### src/rtl/wb_pkg.sv
// Shared constants for the writeback stage: data width, register-address
// width and the ResultSrcW encodings used by the writeback result mux.
package wb_pkg;

  localparam int XLEN       = 32;
  localparam int NREGS      = 32;
  localparam int REG_ADDR_W = $clog2(NREGS);

  // ResultSrcW encodings. RES_RSV is reserved and behaves like RES_ALU.
  localparam logic [1:0] RES_ALU = 2'b00;
  localparam logic [1:0] RES_MEM = 2'b01;
  localparam logic [1:0] RES_PC4 = 2'b10;
  localparam logic [1:0] RES_RSV = 2'b11;

  // Architectural index of a0 (x10), tapped for top-level observation.
  localparam int A0_IDX = 10;

  // Writeback result selection. The reserved encoding falls back to the ALU
  // result so the output never carries X.
  function automatic logic [XLEN-1:0] select_result(
    input logic [1:0]      src,
    input logic [XLEN-1:0] alu,
    input logic [XLEN-1:0] mem,
    input logic [XLEN-1:0] pc4
  );
    logic [XLEN-1:0] res;
    case (src)
      RES_MEM: res = mem;
      RES_PC4: res = pc4;
      default: res = alu;
    endcase
    return res;
  endfunction

endpackage : wb_pkg

### src/rtl/regfile_2r1w.sv
// Two-read / one-write integer register file.
// - x0 is hardwired to zero: it has no storage and writes to it are dropped.
// - Reads are combinational with write-through bypass, so a value being
//   written this cycle is already visible on a read port addressing it.
// - A third, non-bypassed tap port exposes the raw array contents.
module regfile_2r1w #(
  parameter int XLEN  = 32,
  parameter int NREGS = 32,
  parameter int AW    = $clog2(NREGS)
) (
  input  logic            clk,
  input  logic            rst,
  input  logic            we,
  input  logic [AW-1:0]   waddr,
  input  logic [XLEN-1:0] wdata,
  input  logic [AW-1:0]   raddr1,
  input  logic [AW-1:0]   raddr2,
  output logic [XLEN-1:0] rdata1,
  output logic [XLEN-1:0] rdata2,
  input  logic [AW-1:0]   taddr,
  output logic [XLEN-1:0] tdata
);

  // Storage starts at x1; x0 has no flops at all.
  logic [XLEN-1:0] regs [1:NREGS-1];

  logic wr_valid;
  logic hit1;
  logic hit2;

  assign wr_valid = we && (waddr != '0);
  assign hit1     = wr_valid && (raddr1 == waddr);
  assign hit2     = wr_valid && (raddr2 == waddr);

  // Array update: asynchronous clear, then one committed write per edge.
  // NOTE: every register of the array is reset here because the architecture
  // requires x1..x31 to read zero immediately on reset; a plain RAM without
  // this requirement should be left unreset so it can map to memory macros.
  always_ff @(posedge clk or posedge rst) begin
    if (rst) begin
      for (int i = 1; i < NREGS; i++) begin
        regs[i] <= '0;
      end
    end else if (wr_valid) begin
      // NOTE: sequential state is updated with non-blocking assignments so
      // every flop samples pre-edge values regardless of statement order.
      regs[waddr] <= wdata;
    end
  end

  // Read port A: x0 reads zero, a matching in-flight write is bypassed.
  always_comb begin
    // NOTE: defaulting the output first guarantees every path assigns it,
    // so no latch is inferred for the unaddressed cases.
    rdata1 = '0;
    if (raddr1 != '0) begin
      rdata1 = hit1 ? wdata : regs[raddr1];
    end
  end

  // Read port B: same rules as port A.
  always_comb begin
    rdata2 = '0;
    if (raddr2 != '0) begin
      rdata2 = hit2 ? wdata : regs[raddr2];
    end
  end

  // Observation tap: raw array value, deliberately not bypassed.
  always_comb begin
    tdata = '0;
    if (taddr != '0) begin
      tdata = regs[taddr];
    end
  end

endmodule : regfile_2r1w

### src/rtl/wb_regfile.sv
// Writeback stage: selects the result from the MEM/WB outputs, commits it to
// the register file and serves the two decode-stage read ports. ResultW is
// also exported for the forwarding muxes.
// Optional build macro: WB_RETIRE_CNT_EN adds a 64-bit committed-write
// counter on the RetireCnt port; without it the port and counter are absent.
module wb_regfile #(
  parameter int XLEN  = wb_pkg::XLEN,
  parameter int NREGS = wb_pkg::NREGS,
  parameter int AW    = $clog2(NREGS)
) (
  input  logic            clk,
  input  logic            rst,
  input  logic [XLEN-1:0] ALUResultW,
  input  logic [XLEN-1:0] ReadDataW,
  input  logic [XLEN-1:0] PCPlus4W,
  input  logic [AW-1:0]   rdW,
  input  logic            RegWriteW,
  input  logic [1:0]      ResultSrcW,
  input  logic [AW-1:0]   rs1D,
  input  logic [AW-1:0]   rs2D,
  output logic [XLEN-1:0] RD1D,
  output logic [XLEN-1:0] RD2D,
  output logic [XLEN-1:0] ResultW,
  output logic [XLEN-1:0] a0
`ifdef WB_RETIRE_CNT_EN
  ,
  output logic [63:0]     RetireCnt
`endif
);

  import wb_pkg::*;

  localparam logic [AW-1:0] A0_ADDR = AW'(A0_IDX);

  // Writeback result mux; reserved encoding resolves to the ALU result.
  always_comb begin
    ResultW = ALUResultW;
    case (ResultSrcW)
      RES_ALU: ResultW = ALUResultW;
      RES_MEM: ResultW = ReadDataW;
      RES_PC4: ResultW = PCPlus4W;
      RES_RSV: ResultW = ALUResultW;
      default: ResultW = ALUResultW;
    endcase
  end

  regfile_2r1w #(
    .XLEN  (XLEN),
    .NREGS (NREGS),
    .AW    (AW)
  ) u_regfile (
    .clk    (clk),
    .rst    (rst),
    .we     (RegWriteW),
    .waddr  (rdW),
    .wdata  (ResultW),
    .raddr1 (rs1D),
    .raddr2 (rs2D),
    .rdata1 (RD1D),
    .rdata2 (RD2D),
    .taddr  (A0_ADDR),
    .tdata  (a0)
  );

`ifdef WB_RETIRE_CNT_EN
  // Count committed writes (x0 writes are not commits); wraps naturally.
  always_ff @(posedge clk or posedge rst) begin
    if (rst) begin
      RetireCnt <= '0;
    end else if (RegWriteW && (rdW != '0)) begin
      RetireCnt <= RetireCnt + 64'd1;
    end
  end
`endif

endmodule : wb_regfile

### config.mk
export PLATFORM = asap7
export DESIGN_NAME = wb_regfile
export DESIGN_NICKNAME = d
export VERILOG_FILES = /design/src/rtl/wb_pkg.sv /design/src/rtl/regfile_2r1w.sv /design/src/rtl/wb_regfile.sv
export SDC_FILE = /design/constraint.sdc
export NUM_CORES = 2
export LEC_CHECK = 0
export ABC_AREA = 0
export BUFFER_PORTS_ARGS = -buffer_cell BUFx2_ASAP7_75t_R
export CORE_ASPECT_RATIO = 0.8
export CORE_MARGIN = 1.5
export CORE_UTILIZATION = 58
export CORNER = BC
export CTS_BUF_LIST = BUFx4_ASAP7_75t_R BUFx8_ASAP7_75t_R BUFx16f_ASAP7_75t_R
export CTS_CLUSTER_DIAMETER = 5
export CTS_CLUSTER_SIZE = 40
export DETAILED_ROUTE_END_ITERATION = 12
export GPL_ROUTABILITY_DRIVEN = 0
export PLACE_DENSITY = 0.86
export SLEW_MARGIN = 20
export SYNTH_ARGS = -nofsm -noshare
export SYNTH_HDL_FRONTEND = slang
export SYNTH_SLANG_ARGS = --single-unit
### constraint.sdc
# times in ps, capacitances in fF
create_clock -name clk -period 2410 [get_ports clk]
set_clock_uncertainty 15 [all_clocks]
set_input_delay 120.5 -clock clk [delete_from_list [all_inputs] [get_ports clk]]
set_output_delay 120.5 -clock clk [all_outputs]
set_load 2 [all_outputs]
-- Yosys cells after proc, flatten, opt, wreduce, memory -nomap -nowiden
Cells that the tools add are included.
- reduce and logical (&&, ||, !) cells: 9
- bitwise gates (word level): 3
- equality and inequality tests: 5
- divide/modulo/power cells: 0
- mux-type cells: 14
- shifts and indexed selects: 0
- add/sub/neg operators: 0
- $mul: 0
- $lt $le $gt $ge: 4
- operators with widths (kind ; number):
    $bwmux 992 ; 1
    $bmux 32 s5 ; 2
    $mux 32 ; 9
    $demux 32 s5 ; 1
    $pmux 32 s3 ; 1
    $ge 6x6->1 const B ; 3
    $not 5->6 ; 3
    $reduce_bool 5->1 ; 3
    $eq 5x5->1 ; 2
    $lt 6x1->1 const B ; 1
    $eq 2x2->1 const B ; 2
    $logic_and 1x1->1 ; 4
    $eq 2x1->1 const B ; 1
    $logic_not 2->1 ; 1
    $reduce_or 2->1 ; 1
- output and inout port bits: 128
- latch bits: 0
- bits in writable memories: 0
- register bits after elaboration: 992
- input port bits: 116
- memories: 0
- ROM bits: 0
- word-level logic and storage cells: 66

-- Depth between registers and ports, before layout
- depth after elaboration: 6
- depth in mapped cells: 10

-- By module
From an unflattened synthesis, not the netlist that was laid out.
- cells, all modules: 8979
- area total of the unflattened synthesis: 1117.338 µm²
- by module, submodules not included (module ; times used ; seq. area each (µm²) ; area each (µm²) ; cells an instance):
    regfile_2r1w ; 1 ; 376.047 ; 1097.291 ; 8763
    wb_regfile ; 1 ; 0.000 ; 20.048 ; 216

-- Worst setup path before layout
No wires, ideal clock.
- path kind: in2out
- start: in rs2D[0]
- end: out RD2D[30]
- buffers on the path: 4
- cell stages on the path: 10
- slack: 1976.9 ps
- arrival time: 297.6 ps
- cells stage by stage: BUFx3 > BUFx6f > BUFx6f > BUFx6f > NAND2x1 > OA211x2 > OA21x2 > OR4x1 > AO21x1 > AO32x1
- cells in the longest elaborated chain, start to end: 6
- elaborated cells between the ends (all ways): 9
- RTL lines (element ; line ; text):
    from (decl) ; wb_regfile.sv:20 ; input logic [AW-1:0] rs2D,
    $not 5->6 (not written as such) ; regfile_2r1w.sv:65 ; rdata2 = hit2 ? wdata : regs[raddr2];
    $bmux 32 s5 ; regfile_2r1w.sv:65 ;
    $mux 32 (not written as such) (2 in series) ; regfile_2r1w.sv:65 ;
    $mux 32 ; regfile_2r1w.sv:65 ;
    $mux 32 * ; regfile_2r1w.sv:64 ; if (raddr2 != '0) begin
    to (decl) ; wb_regfile.sv:22 ; output logic [XLEN-1:0] RD2D,
Mark *: on every way between the ends. The rest lies on a longest branch, timed or not. The select of a mux whose other input is x is not followed.

-- Worst setup path in the final report
- start: in rs2D[0]
- end: out RD2D[26]
The elaborated chain is that of the path after synthesis.

==> impl_metrics.toml <==
[status]
outcome = "finished, violations left"
violations = "max-slew violations"

[timing]
finalWorstSetupSlack_ps = 1670
finalSetupViolCount = 0
finalHoldViolCount = 0
period_share_pct = 30.71
slew_headroom_pct = -32.55
tightest_slew_ps = 424.2
clock.fmax_ghz = 1.351
rsz0062_at_grt = "false"
maxSlewViolCount = 55
tns_ps = 0
fin_crit_ps = 740.2

[setup_path]
r2r_setup_slack_ps = 2294
crit_top_cell = "BUFx6f"
reg2reg_depth = 2
cp_slowest_cell = "BUFx3"
path_max_fanout = 99
arrival_ps = 605
cp_cell_sequence = "BUFx8, BUFx6f, BUFx3, BUFx6f, BUFx16f, OA211x2, OR3x1, AO33x2, AND2x2, AO32x1, BUFx2"
path_class = "input pin to primary output"
path_delay_family = "buffers and inverters"
reg2reg_from = "u_regfile.regs[681]"
end_kind = "primary output"
cp-start-kind = "input pin"
regToRegEndpoint = "u_regfile.regs[681]"
cpPeakStageDelay_ps = 68
cp.required_ps = 2275
cp.buffers_inverters = 6

[global_route]
grt_overflow = 0
grt_usage_pct = 17.38
grt_pass1_wl_mm = 39.95
grt_max_degree = 139
grt_pass1_vias = 65140

[logic_synthesis]
ys_seq_elements = 992
ys.flop_type = "DFFASRHQNx1"
synth_xor_area_share_pct = 0.1722
netlist.area_leader.share_pct = 40.37
synth_comb_area_leader = "compound AO/OA/AOI/OAI gates"
async_flop_share_pct = 100.0
ys_seq_area_share_pct = 40.37
yosysMostFrequentCell = "AO21x1"
synthTopCellsByArea = "DFFASRHQNx1 (40%), AO21x1 (12%), NOR2x1 (10%)"
synth_cell_types = 30
ys_warn_count = 1
synth-simple-area-share_pct = 22.81
synth_top_area_cell = "DFFASRHQNx1"
synth_compound_gate_area_share_pct = 27.84
avgSynthCellArea_um2 = 0.1296
netlist_instances = 7188
synth_fa_ha_area_share_pct = 0
netlist_area_um2 = 931.4
yosys-top-cells-count = "AO21x1 (1328), NOR2x1 (1060), DFFASRHQNx1 (992)"

[layout]
stdcell_area_mm2 = 0.001011
nNetsFinal = 7978
largest_register_ffs = 992
diodes = 0
regArea_um2 = 376.0
top_register = "u_regfile.regs"
reg_top3 = "u_regfile.regs x992"
drive_above_1_share_pct = 23.57
fill_cells = 7425
multi_input_area_um2 = 474.0
area_growth_pct = 8.556

[clock_network]
cts_root_buf = "BUFx16f"
post-cts-setup-buffers = 0
clock-sinks = 992
clk_pin_slew_ps = 9
clk_latency_ps = 83
holdBufCountCts = 0
clk_path_buf_depth = 3
htreeDepth = 3
post_cts_resized = 0
cts_buffers = 119
cts_tree = "built"

[min_path]
hold_path.class = "flop to flop"
holdPathStages = 2
hold_path.startpoint = "u_regfile.regs[900]"
min_to = "u_regfile.regs[900]"

[placed_design]
dpl.hpwl_mm = 16.10
pre_cts_slack_ps = 1724
placed_cell_area_um2 = 953.0
port-buffer-count = 243

[routing]
via_per_inst = 9.136
drt-wirelength-per-cell_um = 3.372
remaining_drc_errors = 0
drt_first_pass_iters = 5
initialDrtViolationCount = 3085
wirelength_mm = 27.98
num_vias = 75810
postRouteAntennaNets = 0

[die]
io-pin-count = 244
die-area_mm2 = 0.001857
dieWidth_um = 47.80
core_mm2 = 0.001595
die_h_um = 38.84
num_rows = 132
initial_core_util_pct = 58.38

[power]
vdd_ir_drop_max_uv = 1284
power.total_mw = 2.531
power-per-cell-area_mw_per_mm2 = 2503
total_leakage_power_nw = 518.6

[run]
cap_violations = 0
report_power, final:
group / internal [mW] / total, mW / switching [mW]
Combinational: 0.387 / 0.724 / 0.336
Clock: 0.496 / 0.847 / 0.351
Sequential: 0.790 / 0.959 / 0.169
Total: 1.67 / 2.53 / 0.857
worst max path at each step:
| stage | depth (start not counted) | startpoint | slack, ps | end |
|---|---|---|---|---|
| floorplan | 1 | rst | 354 | u_regfile.regs[0] |
| global placement | 11 | rs2D[0] | 1711 | RD2D[20] |
| detailed placement | 11 | rs2D[0] | 1724 | RD2D[20] |
| CTS | 11 | rs2D[0] | 1707 | RD2D[20] |
| global route | 11 | rs2D[0] | 1687 | RD2D[22] |
| finish | 11 | rs2D[0] | 1670 | RD2D[26] |
final cells by class:
type / instances / share of cell area (%)
multi-input combinational: 4905 / 46.88
sequential: 992 / 37.19
tie: 992 / 4.291
clock buffer: 125 / 3.879
timing repair buffer: 339 / 2.836
inverter: 513 / 2.234
clock inverter: 101 / 1.738
tap: 331 / 0.9546
stage by stage:
step / utilization [%] / instances / hold WS [ps]
detailed placement: 59.73 / 8068 / 37.64
floorplan: - / 8179 / 36.19
global route: 63.37 / 8298 / 39.08
global placement: 59.71 / 8066 / 37.84
finish: 63.37 / 8298 / 38.45
CTS: 63.29 / 8294 / 38.28
worst min-delay path: stages (launching register included):
cell and delay [ps]:
DFFASRHQNx1 41, NOR2x1 10, AO21x1 14
cell usage in the layout (no fill, tap or decap), types with 72 or more instances in the layout:
cell type    netlist  layout
AO21x1          1328    1328
NOR2x1          1060    1059
DFFASRHQNx1      992     992
TIEHIx1            1     992
OA211x2          752     752
NAND2x1          710     710
INVx1            512     507
AND2x2           294     294
BUFx2            694     239
OR3x1            128     128
OR4x1            128     128
BUFx16f            0     124
OA21x2           113     113
BUFx3             53      72
routing by layer:
metal / up-vias / wire length [µm] / global-route usage (%)
M7: - / 28 / 0.1451
M4: 1276 / 6373 / 8.046
M3: 9501 / 13160 / 34.42
M5: 77 / 1329 / 4.912
M6: 16 / 90 / 0.1626
M2: 39970 / 6999 / 38.25
M1: 24970 / - / -
cells by family (layout without fill, tap and decap cells):
kind of cell           after synthesis  count (layout)
other                                1             992
AO/OA/AOI/OAI                     2497            2497
buffers and inverters             1290            1078
AND/OR/NAND/NOR                   2398            2398
XOR/XNOR                            10              10
flip-flops                         992             992
Note: power is estimated with default switching activity, not from simulation.
